$ cat src/rtl/pc_sequencer_if.sv
// Request/response bundle between the fetch controller and pc_sequencer.
// Signal names are from the sequencer's point of view: i_* flow into it, o_* flow out.
interface pc_sequencer_if #(
    parameter int XLEN = 32
);
    logic            i_stall;
    logic            i_branch;
    logic            i_bne;
    logic            i_equal;
    logic [15:0]     i_branch_offset;
    logic            i_jump;
    logic [25:0]     i_jump_target;
    logic            i_jr;
    logic [XLEN-1:0] i_jr_target;
    logic            i_call;
    logic            i_ret;
    logic [XLEN-1:0] o_pc_out;
    logic [XLEN-1:0] o_pc_plus4;
    logic            o_align_err;
    logic            o_ras_empty;

    modport master (
        output i_stall, i_branch, i_bne, i_equal, i_branch_offset,
               i_jump, i_jump_target, i_jr, i_jr_target, i_call, i_ret,
        input  o_pc_out, o_pc_plus4, o_align_err, o_ras_empty
    );

    modport slave (
        input  i_stall, i_branch, i_bne, i_equal, i_branch_offset,
               i_jump, i_jump_target, i_jr, i_jr_target, i_call, i_ret,
        output o_pc_out, o_pc_plus4, o_align_err, o_ras_empty
    );
endinterface

$ cat src/rtl/pc_sequencer.sv
// Program-counter sequencer: ret > jr > jump > taken branch > pc+4, one-cycle latency.
// Define PC_SEQUENCER_RAS_EN to build the circular return-address stack; otherwise ret acts as jr.
module pc_sequencer #(
    parameter int              XLEN         = 32,
    parameter logic [XLEN-1:0] RESET_VECTOR = '0,
    parameter int              RAS_DEPTH    = 4
) (
    input logic           clk,
    input logic           reset,
    pc_sequencer_if.slave bus
);
    logic [XLEN-1:0] r_pc;
    logic            r_alignErr;
    logic [XLEN-1:0] w_pcPlus4;
    logic [XLEN-1:0] w_branchTarget;
    logic [XLEN-1:0] w_jumpTarget;
    logic [XLEN-1:0] w_jrTarget;
    logic [XLEN-1:0] w_nextPc;
    logic            w_taken;
    logic            w_misaligned;
    logic            w_useJr;
    logic            w_alignNext;
    logic            w_pop;
    logic [XLEN-1:0] w_popData;

    assign w_pcPlus4      = r_pc + XLEN'(4);
    assign w_taken        = bus.i_branch & (bus.i_equal ^ bus.i_bne);
    assign w_branchTarget = w_pcPlus4 + {{(XLEN-18){bus.i_branch_offset[15]}}, bus.i_branch_offset, 2'b00};
    assign w_jumpTarget   = {w_pcPlus4[XLEN-1:28], bus.i_jump_target, 2'b00};
    assign w_jrTarget     = {bus.i_jr_target[XLEN-1:2], 2'b00};
    assign w_misaligned   = (bus.i_jr_target[1:0] != 2'b00);

`ifdef PC_SEQUENCER_RAS_EN
    localparam int PTRW = $clog2(RAS_DEPTH);
    localparam int CNTW = $clog2(RAS_DEPTH + 1);

    logic [XLEN-1:0] r_ras [RAS_DEPTH];
    logic [PTRW-1:0] r_sp;
    logic [CNTW-1:0] r_count;
    logic [PTRW-1:0] w_top;
    logic            w_push;

    // r_sp names the next free slot; a push into a full stack silently overwrites the oldest entry.
    assign w_top     = r_sp - PTRW'(1);
    assign w_popData = r_ras[w_top];
    assign w_pop     = bus.i_ret & (r_count != '0);
    assign w_push    = bus.i_call & (bus.i_jump | bus.i_jr) & ~bus.i_ret;
    assign w_useJr   = (bus.i_ret | bus.i_jr) & ~w_pop;

    always_ff @(posedge clk or posedge reset) begin
        if (reset) begin
            r_sp    <= '0;
            r_count <= '0;
        end else if (!bus.i_stall) begin
            if (w_pop) begin
                r_sp    <= w_top;
                r_count <= r_count - CNTW'(1);
            end else if (w_push) begin
                r_sp <= r_sp + PTRW'(1);
                if (r_count != CNTW'(RAS_DEPTH)) begin
                    r_count <= r_count + CNTW'(1);
                end
            end
        end
    end

    always_ff @(posedge clk) begin
        if (!bus.i_stall && w_push) begin
            r_ras[r_sp] <= w_pcPlus4;
        end
    end

    assign bus.o_ras_empty = (r_count == '0);
`else
    logic w_unusedCall;

    assign w_unusedCall    = bus.i_call;
    assign w_pop           = 1'b0;
    assign w_popData       = '0;
    assign w_useJr         = bus.i_ret | bus.i_jr;
    assign bus.o_ras_empty = 1'b1;
`endif

    always_comb begin
        w_nextPc = w_pcPlus4;
        if (w_pop) begin
            w_nextPc = w_popData;
        end else if (w_useJr) begin
            w_nextPc = w_jrTarget;
        end else if (bus.i_jump) begin
            w_nextPc = w_jumpTarget;
        end else if (w_taken) begin
            w_nextPc = w_branchTarget;
        end
    end

    assign w_alignNext = ~bus.i_stall & w_useJr & w_misaligned;

    always_ff @(posedge clk or posedge reset) begin
        if (reset) begin
            r_pc       <= RESET_VECTOR;
            r_alignErr <= 1'b0;
        end else begin
            r_alignErr <= w_alignNext;
            if (!bus.i_stall) begin
                r_pc <= w_nextPc;
            end
        end
    end

    assign bus.o_pc_out     = r_pc;
    assign bus.o_pc_plus4   = w_pcPlus4;
    assign bus.o_align_err  = r_alignErr;
endmodule
$ cat src/flat_wrapper.sv
// flat-port wrapper written by rule: the top's interface ports become plain ports
module pc_sequencer_flat 
#(
    parameter int              XLEN         = 32,
    parameter logic [XLEN-1:0] RESET_VECTOR = '0,
    parameter int              RAS_DEPTH    = 4
)
  (clk, reset, bus_i_stall, bus_i_branch, bus_i_bne, bus_i_equal, bus_i_branch_offset, bus_i_jump, bus_i_jump_target, bus_i_jr, bus_i_jr_target, bus_i_call, bus_i_ret, bus_o_pc_out, bus_o_pc_plus4, bus_o_align_err, bus_o_ras_empty);
  pc_sequencer_if #(.XLEN(XLEN)) bus_i ();
  input logic clk;
  input logic reset;
  input wire logic [$bits(bus_i.i_stall)-1:0] bus_i_stall;
  input wire logic [$bits(bus_i.i_branch)-1:0] bus_i_branch;
  input wire logic [$bits(bus_i.i_bne)-1:0] bus_i_bne;
  input wire logic [$bits(bus_i.i_equal)-1:0] bus_i_equal;
  input wire logic [$bits(bus_i.i_branch_offset)-1:0] bus_i_branch_offset;
  input wire logic [$bits(bus_i.i_jump)-1:0] bus_i_jump;
  input wire logic [$bits(bus_i.i_jump_target)-1:0] bus_i_jump_target;
  input wire logic [$bits(bus_i.i_jr)-1:0] bus_i_jr;
  input wire logic [$bits(bus_i.i_jr_target)-1:0] bus_i_jr_target;
  input wire logic [$bits(bus_i.i_call)-1:0] bus_i_call;
  input wire logic [$bits(bus_i.i_ret)-1:0] bus_i_ret;
  output wire logic [$bits(bus_i.o_pc_out)-1:0] bus_o_pc_out;
  output wire logic [$bits(bus_i.o_pc_plus4)-1:0] bus_o_pc_plus4;
  output wire logic [$bits(bus_i.o_align_err)-1:0] bus_o_align_err;
  output wire logic [$bits(bus_i.o_ras_empty)-1:0] bus_o_ras_empty;
  assign bus_i.i_stall = bus_i_stall;
  assign bus_i.i_branch = bus_i_branch;
  assign bus_i.i_bne = bus_i_bne;
  assign bus_i.i_equal = bus_i_equal;
  assign bus_i.i_branch_offset = bus_i_branch_offset;
  assign bus_i.i_jump = bus_i_jump;
  assign bus_i.i_jump_target = bus_i_jump_target;
  assign bus_i.i_jr = bus_i_jr;
  assign bus_i.i_jr_target = bus_i_jr_target;
  assign bus_i.i_call = bus_i_call;
  assign bus_i.i_ret = bus_i_ret;
  assign bus_o_pc_out = bus_i.o_pc_out;
  assign bus_o_pc_plus4 = bus_i.o_pc_plus4;
  assign bus_o_align_err = bus_i.o_align_err;
  assign bus_o_ras_empty = bus_i.o_ras_empty;
  pc_sequencer #(.XLEN(XLEN), .RESET_VECTOR(RESET_VECTOR), .RAS_DEPTH(RAS_DEPTH)) u_core (.clk(clk), .reset(reset), .bus(bus_i));
endmodule
$ cat config.mk
export PLATFORM = asap7
export DESIGN_NAME = pc_sequencer_flat
export DESIGN_NICKNAME = d
export VERILOG_FILES = /design/src/rtl/pc_sequencer_if.sv /design/src/rtl/pc_sequencer.sv /design/src/flat_wrapper.sv
export SDC_FILE = /design/constraint.sdc
export NUM_CORES = 1
export LEC_CHECK = 0
export ABC_CLOCK_PERIOD_IN_PS = 1220
export BUFFER_PORTS_ARGS = -buffer_cell BUFx2_ASAP7_75t_R
export CAP_MARGIN = 20
export CELL_PAD_IN_SITES_DETAIL_PLACEMENT = 2
export CELL_PAD_IN_SITES_GLOBAL_PLACEMENT = 2
export CORE_ASPECT_RATIO = 1.75
export CORE_MARGIN = 1
export CORE_UTILIZATION = 37
export CORNER = BC
export CTS_CLUSTER_DIAMETER = 10
export CTS_CLUSTER_SIZE = 12
export DETAILED_ROUTE_END_ITERATION = 8
export GPL_TIMING_DRIVEN = 0
export MAX_ROUTING_LAYER = M5
export PLACE_DENSITY = 0.95
export SLEW_MARGIN = 30
export SYNTH_ARGS = -nofsm -noshare
export SYNTH_HDL_FRONTEND = slang
export SYNTH_SLANG_ARGS = --single-unit
$ cat constraint.sdc
# times in ps, capacitances in fF
create_clock -name clk -period 1220 [get_ports clk]
set_input_delay 61 -clock clk [delete_from_list [all_inputs] [get_ports clk]]
set_output_delay 61 -clock clk [all_outputs]
set_load 0.5 [all_outputs]
# Yosys cells after proc, flatten, opt, wreduce, memory -nomap -nowiden
# Index checks and enable logic that the tools add are counted.
# word_totals
mem_bits_ro	0
wordCells	14
ramBits	0
register_bits	33
mem_count	0
latchBits	0
input_bits	84
# op_classes
shift	0
bitwise_logic	6
reduce_logical	1
add_sub_neg	2
muxes	3
n_eq_ne	0
mul	0
div	0
n_lt_le_gt_ge	0
# op_table
operator	count
$mux 32	3
$add 32x3->32 const B	1
$add 32x32->32	1
$and 1x1->1	3
$reduce_bool 2->1	1
$not 1->1	1
$or 1x1->1	1
$xor 1x1->1	1

# Depth between registers and ports, before layout
# Gate-level depths: netlist of run 1.
# logic_depth
depth_word	5
mapped_depth	17
depth_no_buf	15

# Worst setup path before layout of run 1
# Ideal clock, no wire load.
# synth_timing
path_type	flip-flop to flip-flop
from	register u_core.r_pc[2] (netlist: u_core.bus.o_pc_out[2])
to	register u_core.r_pc[23] (netlist: u_core.bus.o_pc_out[23])
arrival_time_ps	396.8
required_ps	1205.1
path_stages_with_launch	18
path_buffers	2
slack_ps	808.3
cell_sequence	DFFASRHQNx1 > BUFx2 > XNOR2x2 > FAx1 > FAx1 > INVx1 > AND3x1 > NOR3x1 > OR3x1 > OA22x2 > OA21x2 > OA21x2 > BUFx2 > AOI221x1 > OR3x1 > AO21x1 > XNOR2x2 > AO221x1
# synth_via
elab_chain_len	5
# synth_lines
item	line	rtl
start, declared	pc_sequencer.sv:12	logic [XLEN-1:0] r_pc;
start signal, assigned	pc_sequencer.sv:106	r_pc <= w_nextPc;
$add 32x3->32 *	pc_sequencer.sv:26	assign w_pcPlus4 = r_pc + XLEN'(4);
$add 32x32->32	pc_sequencer.sv:28	assign w_branchTarget = w_pcPlus4 + {{(XLEN-18){bus.i_branch_offset[15]}}, bus.i_branch_offset, 2'b00};
$mux 32 *	pc_sequencer.sv:92	end else if (w_taken) begin
$mux 32 *	pc_sequencer.sv:90	end else if (bus.i_jump) begin
$mux 32 *	pc_sequencer.sv:88	end else if (w_useJr) begin
# Mark *: on every way between the ends. The rest lies on a longest branch, timed or not.
# A chain may end at the register's enable or synchronous reset.

# Worst setup path after layout of run 1
# Same ends and word-level chain as after synthesis.

==> Implementation_results.wiki, run 1 <==
{| class="wikitable"
! Metric !! Value
|-
| Status || complete, no violations
|-
| WL per Instance || 2.84 um
|-
| Pre-antenna DRT Iters || 4
|-
| Remaining routing DRC violations || 0
|-
| Routability congestion estimate || 0.652
|-
| Worst Setup Slack post-DPL || 776 ps
|-
| Number of cells on the critical path || 17
|-
| M4 routing resource usage after global routing || 1.18%
|-
| Effective utilization at floorplan || 37.6%
|-
| Number of buffers created by CTS || 5
|-
| GR M3 Demand/Resource || 31.6%
|-
| Portion of synthesized cell area occupied by the leading cell type || 14.3%
|-
| Flip-flop and latch count after synthesis || 31
|-
| Largest delay share family, worst path || compound AO/OA/AOI/OAI gates
|-
| Number of instances in the synthesized netlist || 713
|-
| Post-route antenna net violation count || 0
|-
| Number of port buffers || 137
|-
| GR Overflow Total || 0
|-
| Post-route total power || 234 uW
|-
| Clk buf depth || 2
|-
| Power density over the cells || 2360 nW/um^2
|-
| Async S/R FF share, synth || 100%
|-
| Most area-consuming cells after synthesis || DFFASRHQNx1_ASAP7_75t_R (14%), XNOR2x2_ASAP7_75t_R (12%), AO21x1_ASAP7_75t_R (5.6%)
|-
| Placeable core area || 218 um^2
|-
| Max VDD drop || 0.733 mV
|-
| Clock slew at the register clock pins of the worst setup and hold paths || 18 ps
|-
| Share of final-layout standard cells stronger than drive strength 1 || 48.3%
|-
| Unrepaired setup endpoints after global routing || false
|-
| H-tree levels || 2
|-
| Utilization of the core after routing || 45.5%
|-
| Worst skew pair latency || 44 ps
|-
| CTS sink cnt || 31
|-
| Count of instances resized after the clock tree is built || 0
|-
| Area enclosed by the die boundary || 288 um^2
|-
| Hold WC Path Type || in -> async
|-
| Type of origin of the critical path || flop
|-
| Unique masters post-synth || 40
|-
| Primary FF master, synth || DFFASRHQNx1_ASAP7_75t_R
|-
| Total Wirelength || 2950 um
|-
| Total via count in the routed design || 7718
|-
| Relative max-transition margin || 77.7%
|-
| Gate power share || 63.9%
|-
| Dpl hpwl || 2410 um
|-
| Cells on worst reg2reg path || 17
|-
| Per-cell via count in the routed design || 7.44
|-
| Layer with the highest usage || M3
|-
| Number of primary I/O pins || 150
|-
| Number of nets in the layout || 979
|-
| Flop pwr share || 17.9%
|-
| Post-CTS Hold Fix Bufs || 0
|-
| CTS tree || built
|-
| Syn Area/Cell || 0.115 um^2
|-
| Layout-stage area growth over the synthesis result || 21.0%
|-
| Combined area of all synthesized cells || 82.1 um^2
|-
| Wire length of the first global-routing pass || 4370 um
|-
| Number of placement rows || 72
|-
| Final setup skew || 2.79 ps
|-
| Total buffers and inverters traversed by the critical path || 3
|-
| Data required time of the critical path || 1249 ps
|-
| Vias in the first global route || 7746
|-
| Total negative slack for setup checks || 0 ps
|-
| Biggest fanout along the worst timing path || 7
|-
| Cell with the most instances after synthesis || INVx1_ASAP7_75t_R
|-
| Leading area contributor after synthesis || DFFASRHQNx1_ASAP7_75t_R
|-
| Post-synth top cells || INVx1_ASAP7_75t_R (67), XNOR2x2_ASAP7_75t_R (59), AO21x1_ASAP7_75t_R (53)
|-
| Overall track demand over capacity in global routing || 15.8%
|-
| Die Y || 21.7 um
|-
| Sw Pwr || 95.3 uW
|-
| Width of the die || 13.3 um
|-
| Final setup violation count || 0
|-
| Data arrival time at the worst-slack endpoint || 478 ps
|-
| Number of pins exceeding their max-slew limit in the final report || 0
|-
| Post-route worst setup slack || 771 ps
|-
| Sequential element share of the synthesized area || 14.3%
|-
| Transition time at the pin with the least slew margin || 71.4 ps
|-
| Design internal power || 139 uW
|-
| Minimum period implied by the final worst setup slack || 449 ps
|-
| Switching Share || 40.7%
|-
| Library cell used as clock root buffer || BUFx4_ASAP7_75t_R
|-
| Part of the total power dissipated in the clock network || 18.2%
|-
| Portion of the clock cycle consumed by the worst path in the final layout || 36.8%
|-
| Final Hold Viols || 0
|-
| Postcts setup bufs || 0
|-
| Count of max-cap constraint violations || 0
|-
| Cell with the biggest individual delay on the critical path || DFFASRHQNx1_ASAP7_75t_R
|-
| Post-Route Hold Slack || 26.9 ps
|-
| Global-route track usage on M2 || 21.4%
|-
| Leakage Power || 0.0609 uW
|-
| Number of warnings reported in the yosys synthesis log || 1
|-
| Chain of cells forming the critical path || BUFx2 > XNOR2x2 > FAx1 > FAx1 > INVx1 > AND3x1 > NOR3x1 > OR3x1 > OA22x2 > OA21x2 > OA21x2 > BUFx2 > AOI221x1 > OR3x1 > AO21x1 > XNOR2x2 > AO221x1
|-
| # diodes || 0
|-
| Maximum number of pins on one net before global-route repair || 32
|-
| Largest stage delay, worst path || 43 ps
|-
| Number of DRC markers after the initial detailed-route iteration || 154
|-
| Worst setup EP type || flop
|-
| Achievable frequency || 2230 MHz
|-
| Critical path class || reg -> reg
|}
[final cells by class]
cell class	count	area, um^2
inverter	67	2.93
clock buffer	8	1.21
tie	36	1.57
multi-input combinational	557	63.0
sequential	31	11.8
buffer	56	4.39
fill	1553	119
tap	144	4.20
timing repair buffer	139	10.3
[per-layer routing]
| metal | share of wire [%] | wire (um) |
|---|---|---|
| M2 | 31 | 907 |
| M3 | 60 | 1780 |
| M4 | 5.5 | 161 |
| M5 | 3.4 | 101 |
| M6 | 0 | 0 |
| M7 | 0 | 0 |
[worst reg2reg max path, stage delays in order (launching register included)]
cell and delay [ps]:
DFFASRHQNx1_ASAP7_75t_R 43, BUFx2_ASAP7_75t_R 24, XNOR2x2_ASAP7_75t_R 36, FAx1_ASAP7_75t_R 30
FAx1_ASAP7_75t_R 32, INVx1_ASAP7_75t_R 22, AND3x1_ASAP7_75t_R 22, NOR3x1_ASAP7_75t_R 12
OR3x1_ASAP7_75t_R 24, OA22x2_ASAP7_75t_R 23, OA21x2_ASAP7_75t_R 23, OA21x2_ASAP7_75t_R 18
BUFx2_ASAP7_75t_R 21, AOI221x1_ASAP7_75t_R 32, OR3x1_ASAP7_75t_R 19, AO21x1_ASAP7_75t_R 15
XNOR2x2_ASAP7_75t_R 21, AO221x1_ASAP7_75t_R 18
[state kept, by name, indices dropped and copies added (netlist names)]
signal                  count
u_core.bus.o_align_err      1
u_core.bus.o_pc_out        30
[per-stage QoR]
step	cells	cell area (um^2)
after floorplan	747	83.6
after CTS	1036	99.0
final	1038	99.3
after global routing	1038	99.3
after global placement	1028	97.8
after detailed placement	1028	97.8
[kinds of logic after synthesis]
kind of cell,after synthesis,share of synthesized area (%)
flops,31,14.3
compound gates,222,31.9
fa+ha+maj,9,1.62
other cells,2,0.107
buf+inv,123,8.91
simple gates,254,29.0
xor+xnor,72,14.2
[cells in the final DEF, fill, tap and decap left out, types with 31 or more instances in the layout]
cell type and count:
BUFx2_ASAP7_75t_R 188, INVx1_ASAP7_75t_R 67, XNOR2x2_ASAP7_75t_R 59, AO21x1_ASAP7_75t_R 53, OA21x2_ASAP7_75t_R 44, AND2x2_ASAP7_75t_R 42, NAND2x1_ASAP7_75t_R 41, AND3x1_ASAP7_75t_R 34
OR3x1_ASAP7_75t_R 33, OA211x2_ASAP7_75t_R 33, TIEHIx1_ASAP7_75t_R 32, DFFASRHQNx1_ASAP7_75t_R 31
[worst paths after layout]
kind                                         start                      end  slack (ps)
max in group asynchronous                    reset  u_core.bus.o_pc_out[20]        1141
min                                          reset  u_core.bus.o_pc_out[30]          27
min in group clk               bus_i_jr_target[26]  u_core.bus.o_pc_out[26]          32
max reg2reg                 u_core.bus.o_pc_out[2]  u_core.bus.o_pc_out[23]         771
min reg2reg                u_core.bus.o_pc_out[30]  u_core.bus.o_pc_out[30]          58
max                         u_core.bus.o_pc_out[2]  u_core.bus.o_pc_out[23]         771
[power groups by stage]
stage / sequential, uW / combinational, uW / clock, uW
floorplan: 41.8 / 115 / 0
global placement: 42.7 / 146 / 0
detailed placement: 42.8 / 148 / 0
CTS: 42.1 / 149 / 42.8
global route: 42.3 / 155 / 43.6
finish: 42.0 / 150 / 42.5
(Power assumes the default switching activity.)
==> run 2: changes to the inputs <==
--- a/config.mk
+++ b/config.mk
@@ -5,21 +5,21 @@
 export SDC_FILE = /design/constraint.sdc
 export NUM_CORES = 1
 export LEC_CHECK = 0
-export ABC_CLOCK_PERIOD_IN_PS = 1220
+export ABC_CLOCK_PERIOD_IN_PS = 425
 export BUFFER_PORTS_ARGS = -buffer_cell BUFx2_ASAP7_75t_R
 export CAP_MARGIN = 20
 export CELL_PAD_IN_SITES_DETAIL_PLACEMENT = 2
 export CELL_PAD_IN_SITES_GLOBAL_PLACEMENT = 2
 export CORE_ASPECT_RATIO = 1.75
 export CORE_MARGIN = 1
-export CORE_UTILIZATION = 37
+export CORE_UTILIZATION = 35
 export CORNER = BC
 export CTS_CLUSTER_DIAMETER = 10
 export CTS_CLUSTER_SIZE = 12
 export DETAILED_ROUTE_END_ITERATION = 8
 export GPL_TIMING_DRIVEN = 0
 export MAX_ROUTING_LAYER = M5
-export PLACE_DENSITY = 0.95
+export PLACE_DENSITY = 0.94
 export SLEW_MARGIN = 30
 export SYNTH_ARGS = -nofsm -noshare
 export SYNTH_HDL_FRONTEND = slang
==> constraint.sdc (replaced) <==
# times in ps, capacitances in fF
create_clock -name clk -period 425 [get_ports clk]
set_input_delay 21.25 -clock clk [delete_from_list [all_inputs] [get_ports clk]]
set_output_delay 21.25 -clock clk [all_outputs]
set_load 0.5 [all_outputs]
==> Implementation_results.wiki, run 2 (synthesis gave the netlist of run 1 again) <==
{| class="wikitable"
! Metric !! Value
|-
| Status || complete, no violations
|-
| Transition time at the pin with the least slew margin || 85.0 ps
|-
| Area enclosed by the die boundary || 302 um^2
|-
| Worst setup EP type || flop
|-
| Layout-stage area growth over the synthesis result || 23.8%
|-
| Total via count in the routed design || 7936
|-
| Final Hold Viols || 0
|-
| Flop pwr share || 17.5%
|-
| Count of max-cap constraint violations || 0
|-
| Vias in the first global route || 7872
|-
| Wire length on M4 || 177 um
|-
| Per-cell via count in the routed design || 7.42
|-
| Number of standard cells in the final layout excluding fillers || 1069
|-
| Worst skew pair latency || 44 ps
|-
| Worst r2r src || u_core.bus.o_pc_out[2]
|-
| Number of placement rows || 74
|-
| Number of stages on the worst hold path || 3
|-
| Pre-antenna DRT Iters || 4
|-
| Post-route antenna net violation count || 0
|-
| Routability congestion estimate || 0.636
|-
| Total Wirelength || 3050 um
|-
| Number of nets in the layout || 1006
|-
| CTS sink cnt || 31
|-
| Max VDD drop || 1.58 mV
|-
| Utilization of the core after routing || 44.3%
|-
| Largest delay share family, worst path || compound AO/OA/AOI/OAI gates
|-
| Data required time of the critical path || 455 ps
|-
| Critical path class || reg -> reg
|-
| R2R Path End || u_core.bus.o_pc_out[23]
|-
| Relative max-transition margin || 73.4%
|-
| Chain of cells forming the critical path || BUFx3 > XNOR2x2 > FAx1 > FAx1 > INVx1 > AND3x1 > NOR3x1 > OR3x1 > OA22x2 > OA21x2 > OA21x2 > AOI221x1 > OR3x1 > AO21x1 > XNOR2x2 > AO221x1
|-
| Instance count after placement with tap cells included || 1032
|-
| Sw Pwr || 280 uW
|-
| Part of the total power dissipated in the clock network || 17.8%
|-
| Width of the die || 13.6 um
|-
| WL per Instance || 2.86 um
|-
| Hold WC Path Type || in -> reg
|-
| Worst hold path startpoint || bus_i_jr_target[18]
|-
| Data arrival time at the worst-slack endpoint || 448 ps
|-
| Cell with the biggest individual delay on the critical path || DFFASRHQNx1_ASAP7_75t_R
|-
| Number of flip-flops under the largest register name || 30
|-
| Maximum number of pins on one net before global-route repair || 32
|-
| Leading cell type in the layout, fill and taps excluded || BUFx2_ASAP7_75t_R
|-
| Largest stage delay, worst path || 45 ps
|-
| Final setup violation count || 0
|-
| Number of port buffers || 137
|-
| Achievable frequency || 2390 MHz
|-
| Wire length of the first global-routing pass || 4390 um
|-
| Dpl hpwl || 2370 um
|-
| Remaining routing DRC violations || 0
|-
| Number of buffers created by CTS || 5
|-
| Portion of the clock cycle consumed by the worst path in the final layout || 98.4%
|-
| Gate power share || 64.7%
|-
| M2 Wirelength || 940 um
|-
| Die Y || 22.3 um
|-
| Number of DRC markers after the initial detailed-route iteration || 172
|-
| Unrepaired setup endpoints after global routing || true
|-
| Worst R2R Setup Slack || 7 ps
|-
| Clk buf depth || 2
|-
| Total buffers and inverters traversed by the critical path || 2
|-
| Count of filler cells inserted in the layout || 1612
|-
| Final setup skew || 2.76 ps
|-
| H-tree levels || 2
|-
| Library cell used as clock root buffer || BUFx4_ASAP7_75t_R
|-
| Placeable core area || 230 um^2
|-
| Most frequent cells in the layout || BUFx2_ASAP7_75t_R (195), INVx1_ASAP7_75t_R (67), XNOR2x2_ASAP7_75t_R (59), AO21x1_ASAP7_75t_R (53), OA21x2_ASAP7_75t_R (44)
|-
| Area of combinational cells with multiple inputs || 63.0 um^2
|-
| Cells on worst reg2reg path || 16
|-
| DR WL M3 || 1770 um
|-
| GR Overflow Total || 0
|-
| FF+latch area || 11.8 um^2
|-
| Leakage Power || 0.0629 uW
|-
| Effective utilization at floorplan || 35.7%
|-
| Switching Share || 40.5%
|-
| Minimum period implied by the final worst setup slack || 418 ps
|-
| Power density over the cells || 6790 nW/um^2
|-
| Highest metal layer used by the detailed router || M5
|-
| Overall track demand over capacity in global routing || 15.4%
|-
| Hold Crit Endpoint || u_core.bus.o_pc_out[18]
|-
| Design internal power || 411 uW
|-
| # diodes || 0
|-
| Clock slew at the register clock pins of the worst setup and hold paths || 17 ps
|-
| Share of final-layout standard cells stronger than drive strength 1 || 50.1%
|-
| Biggest fanout along the worst timing path || 7
|-
| Type of origin of the critical path || flop
|-
| CTS tree || built
|-
| Number of pins exceeding their max-slew limit in the final report || 0
|-
| Number of primary I/O pins || 150
|}
## run 2: through the flow
stage	setup slack, ps	instance area, um^2	power (uW)	setup TNS [ps]	hold WS, ps
after floorplan	13.3	83.6	451	0	26.5
after global placement	-16.4	97.9	542	-60.1	39.5
after detailed placement	-18.7	97.9	547	-76.8	40.9
after CTS	2.85	99.9	673	0	0.301
after global routing	-3.98	102	711	-8.77	1.02
final	6.76	102	691	0	1.59
## run 2: layer usage
layer  track usage, %  up-vias
M4               1.78      121
M5               4.85        0
M6                  -        0
M1                  -     2914
M7                  -        -
M3               29.1      456
M2               20.2     4445
## run 2: worst min-delay path: stages
cell and delay, ps:
BUFx2_ASAP7_75t_R 11, AND3x1_ASAP7_75t_R 11, AO221x1_ASAP7_75t_R 15
## run 2: worst max path at each step
stage | end | cells past startpoint | from | slack (ps)
4_1_cts | u_core.bus.o_pc_out[31] | 15 | u_core.bus.o_pc_out[6] | 3
2_1_floorplan | u_core.bus.o_pc_out[23] | 17 | u_core.bus.o_pc_out[2] | 13
5_1_grt | u_core.bus.o_pc_out[23] | 16 | u_core.bus.o_pc_out[2] | -4
3_5_place_dp | u_core.bus.o_pc_out[23] | 17 | u_core.bus.o_pc_out[2] | -19
3_3_place_gp | u_core.bus.o_pc_out[23] | 17 | u_core.bus.o_pc_out[2] | -16
6_report | u_core.bus.o_pc_out[23] | 16 | u_core.bus.o_pc_out[2] | 7
## run 2: cell type report
type                            count  area share, %
Tie cell                           36           1.55
Multi-Input combinational cell    557           61.9
Tap cell                          148           4.24
Clock buffer                        8           1.19
Sequential cell                    31           11.6
Inverter                           67           2.88
Buffer                             55           4.26
Timing Repair Buffer              167           12.4
## run 2: power groups by stage
stage	sequential, uW	clock, uW	combinational [uW]
detailed placement	123	0	424
floorplan	120	0	331
CTS	121	123	429
global placement	123	0	419
global route	122	127	462
finish	121	123	447
## run 2: repair_timing
action	CTS	global route
hold buffers	8	1
setup endpoints to repair	8	7
gates resized for setup	3	0
pin swaps	3	18
setup buffers	3	16
hold endpoints to repair	7	11
==> run 3: changes to the inputs <==
--- a/config.mk
+++ b/config.mk
@@ -7,19 +7,19 @@
 export LEC_CHECK = 0
 export ABC_CLOCK_PERIOD_IN_PS = 425
 export BUFFER_PORTS_ARGS = -buffer_cell BUFx2_ASAP7_75t_R
-export CAP_MARGIN = 20
-export CELL_PAD_IN_SITES_DETAIL_PLACEMENT = 2
-export CELL_PAD_IN_SITES_GLOBAL_PLACEMENT = 2
+export CAP_MARGIN = 15
+export CELL_PAD_IN_SITES_DETAIL_PLACEMENT = 0
+export CELL_PAD_IN_SITES_GLOBAL_PLACEMENT = 1
 export CORE_ASPECT_RATIO = 1.75
 export CORE_MARGIN = 1
-export CORE_UTILIZATION = 35
+export CORE_UTILIZATION = 43
 export CORNER = BC
 export CTS_CLUSTER_DIAMETER = 10
 export CTS_CLUSTER_SIZE = 12
 export DETAILED_ROUTE_END_ITERATION = 8
 export GPL_TIMING_DRIVEN = 0
 export MAX_ROUTING_LAYER = M5
-export PLACE_DENSITY = 0.94
+export PLACE_DENSITY = 0.93
 export SLEW_MARGIN = 30
 export SYNTH_ARGS = -nofsm -noshare
 export SYNTH_HDL_FRONTEND = slang
==> Implementation_results.wiki, run 3 (synthesis gave the netlist of run 1 again) <==
{| class="wikitable"
! Metric !! Value
|-
| Sw Pwr || 269 uW
|-
| Count of max-cap constraint violations || 0
|-
| Number of DRC markers after the initial detailed-route iteration || 124
|-
| Placed cell areas || 97.5 um^2
|-
| Design internal power || 385 uW
|-
| Wire length of the first global-routing pass || 3790 um
|-
| Part of the total power dissipated in the clock network || 15.1%
|-
| Status || complete, no violations
|-
| Effective utilization at floorplan || 43.8%
|-
| Final Hold Viols || 0
|-
| Worst hold path startpoint || bus_i_jr_target[9]
|-
| Data required time of the critical path || 458 ps
|-
| Width of the die || 12.4 um
|-
| Worst r2r src || u_core.bus.o_pc_out[6]
|-
| Clock slew at the register clock pins of the worst setup and hold paths || 18 ps
|-
| # diodes || 0
|-
| Library cell used as clock root buffer || BUFx4_ASAP7_75t_R
|-
| Total via count in the routed design || 7753
|-
| Minimum period implied by the final worst setup slack || 422 ps
|-
| Vias in the first global route || 7402
|-
| Unrepaired setup endpoints after global routing || true
|-
| Data arrival time at the worst-slack endpoint || 455 ps
|-
| Pre-antenna DRT Iters || 4
|-
| Portion of the clock cycle consumed by the worst path in the final layout || 99.3%
|-
| Number of nets in the layout || 998
|-
| Clk buf depth || 2
|-
| R2R Path End || u_core.bus.o_pc_out[31]
|-
| Share of final-layout standard cells stronger than drive strength 1 || 49.6%
|-
| Number of primary I/O pins || 150
|-
| Critical path class || reg -> reg
|-
| Total negative slack for setup checks || 0 ps
|-
| Area enclosed by the die boundary || 252 um^2
|-
| H-tree levels || 2
|-
| WL per Instance || 2.41 um
|-
| Flop pwr share || 18.5%
|-
| Number of flip-flops under the largest register name || 30
|-
| Placeable core area || 188 um^2
|-
| CTS sink cnt || 31
|-
| Biggest fanout along the worst timing path || 10
|-
| Number of buffers created by CTS || 5
|-
| Switching Share || 41.1%
|-
| Per-cell via count in the routed design || 7.40
|-
| Worst R2R Setup Slack || 3 ps
|-
| GR Overflow Total || 0
|-
| Achievable frequency || 2370 MHz
|-
| Post-route antenna net violation count || 0
|-
| Leakage Power || 0.0623 uW
|-
| Power density over the cells || 6500 nW/um^2
|-
| Hold Crit Endpoint || u_core.bus.o_pc_out[9]
|-
| Instance count after placement with tap cells included || 1018
|-
| CTS tree || built
|-
| Leading cell type in the layout, fill and taps excluded || BUFx2_ASAP7_75t_R
|-
| Type of origin of the critical path || flop
|-
| Number of placement rows || 67
|-
| Relative max-transition margin || 76.8%
|-
| Worst skew pair latency || 44 ps
|-
| Worst setup EP type || flop
|-
| Number of standard cells in the final layout excluding fillers || 1047
|-
| Most frequent cells in the layout || BUFx2_ASAP7_75t_R (194), INVx1_ASAP7_75t_R (67), XNOR2x2_ASAP7_75t_R (59), AO21x1_ASAP7_75t_R (53), OA21x2_ASAP7_75t_R (44)
|-
| Overall track demand over capacity in global routing || 15.7%
|-
| Number of port buffers || 137
|-
| Post-route standard cell area excluding fillers || 101 um^2
|-
| Layout-stage area growth over the synthesis result || 22.5%
|-
| Die Y || 20.3 um
|-
| Hold WC Path Type || in -> reg
|-
| Remaining routing DRC violations || 0
|-
| Transition time at the pin with the least slew margin || 74.2 ps
|-
| Final setup violation count || 0
|-
| Gate power share || 66.4%
|-
| Cells on worst reg2reg path || 15
|-
| Dpl hpwl || 2040 um
|-
| Number of pins exceeding their max-slew limit in the final report || 0
|-
| Final setup skew || 2.74 ps
|-
| Post-route total power || 654 uW
|-
| Number of stages on the worst hold path || 3
|-
| Maximum number of pins on one net before global-route repair || 32
|-
| Routability congestion estimate || 0.689
|-
| Max VDD drop || 1.95 mV
|-
| Total Wirelength || 2530 um
|}
## run 3: layer usage
| metal | track usage, % | up-vias | wire, um |
|---|---|---|---|
| M2 | 21.3 | 4214 | 728 |
| M4 | 1.40 | 117 | 183 |
| M1 | - | 2900 | - |
| M7 | - | - | 0 |
| M5 | 4.59 | 0 | 142 |
| M3 | 29.8 | 522 | 1470 |
| M6 | - | 0 | 0 |
## run 3: layout make-up
cell class | count | area, um^2
fillers | 1093 | 87.0
multi-input cells | 557 | 63.0
repair buffers | 159 | 12.2
flip-flops and latches | 31 | 11.8
plain buffers | 55 | 4.33
well taps | 134 | 3.91
inverters | 67 | 2.93
tie cells | 36 | 1.57
clock buffers | 8 | 0.933
## run 3: critical path, stage by stage, from the launching register on
cell and delay [ps]:
DFFASRHQNx1_ASAP7_75t_R 44, BUFx6f_ASAP7_75t_R 18, OR5x1_ASAP7_75t_R 36, BUFx6f_ASAP7_75t_R 18, OR3x1_ASAP7_75t_R 23, BUFx6f_ASAP7_75t_R 16
OR4x2_ASAP7_75t_R 40, OR3x2_ASAP7_75t_R 33, OR4x1_ASAP7_75t_R 34, XNOR2x2_ASAP7_75t_R 30, NOR2x1_ASAP7_75t_R 14, AO22x1_ASAP7_75t_R 21
OA211x2_ASAP7_75t_R 29, OR3x1_ASAP7_75t_R 24, OAI21x1_ASAP7_75t_R 6, OR2x2_ASAP7_75t_R 16
## run 3: worst max-delay path by stage
stage,startpoint,to,cells after the start
finish,u_core.bus.o_pc_out[6],u_core.bus.o_pc_out[31],15
global route,u_core.bus.o_pc_out[6],u_core.bus.o_pc_out[31],15
CTS,u_core.bus.o_pc_out[6],u_core.bus.o_pc_out[31],15
detailed placement,u_core.bus.o_pc_out[2],u_core.bus.o_pc_out[23],17
global placement,u_core.bus.o_pc_out[2],u_core.bus.o_pc_out[23],17
floorplan,u_core.bus.o_pc_out[2],u_core.bus.o_pc_out[23],17
## run 3: power groups by stage
stage	clock, uW	sequential [uW]	combinational, uW
6_report	98.8	121	434
5_1_grt	101	121	450
4_1_cts	98.4	121	421
3_5_place_dp	0	123	418
3_3_place_gp	0	123	415
2_1_floorplan	0	120	331
## run 3: timing repair
action,in CTS,in global routing
pin swaps,2,13
endpoints found under the setup margin,8,4
gates cloned,0,0
gates resized for setup,1,2
hold endpoints to repair,4,6
hold buffers,5,2
setup buffers,3,10
## run 3: through the flow
stage	util, %	hold WS, ps	setup WS [ps]
3_3_place_gp	52.0	39.3	-12.8
6_report	53.6	1.39	2.77
4_1_cts	52.8	0.129	2.20
5_1_grt	53.6	0.127	-1.92
3_5_place_dp	52.0	39.8	-15.6
2_1_floorplan	-	26.5	13.3
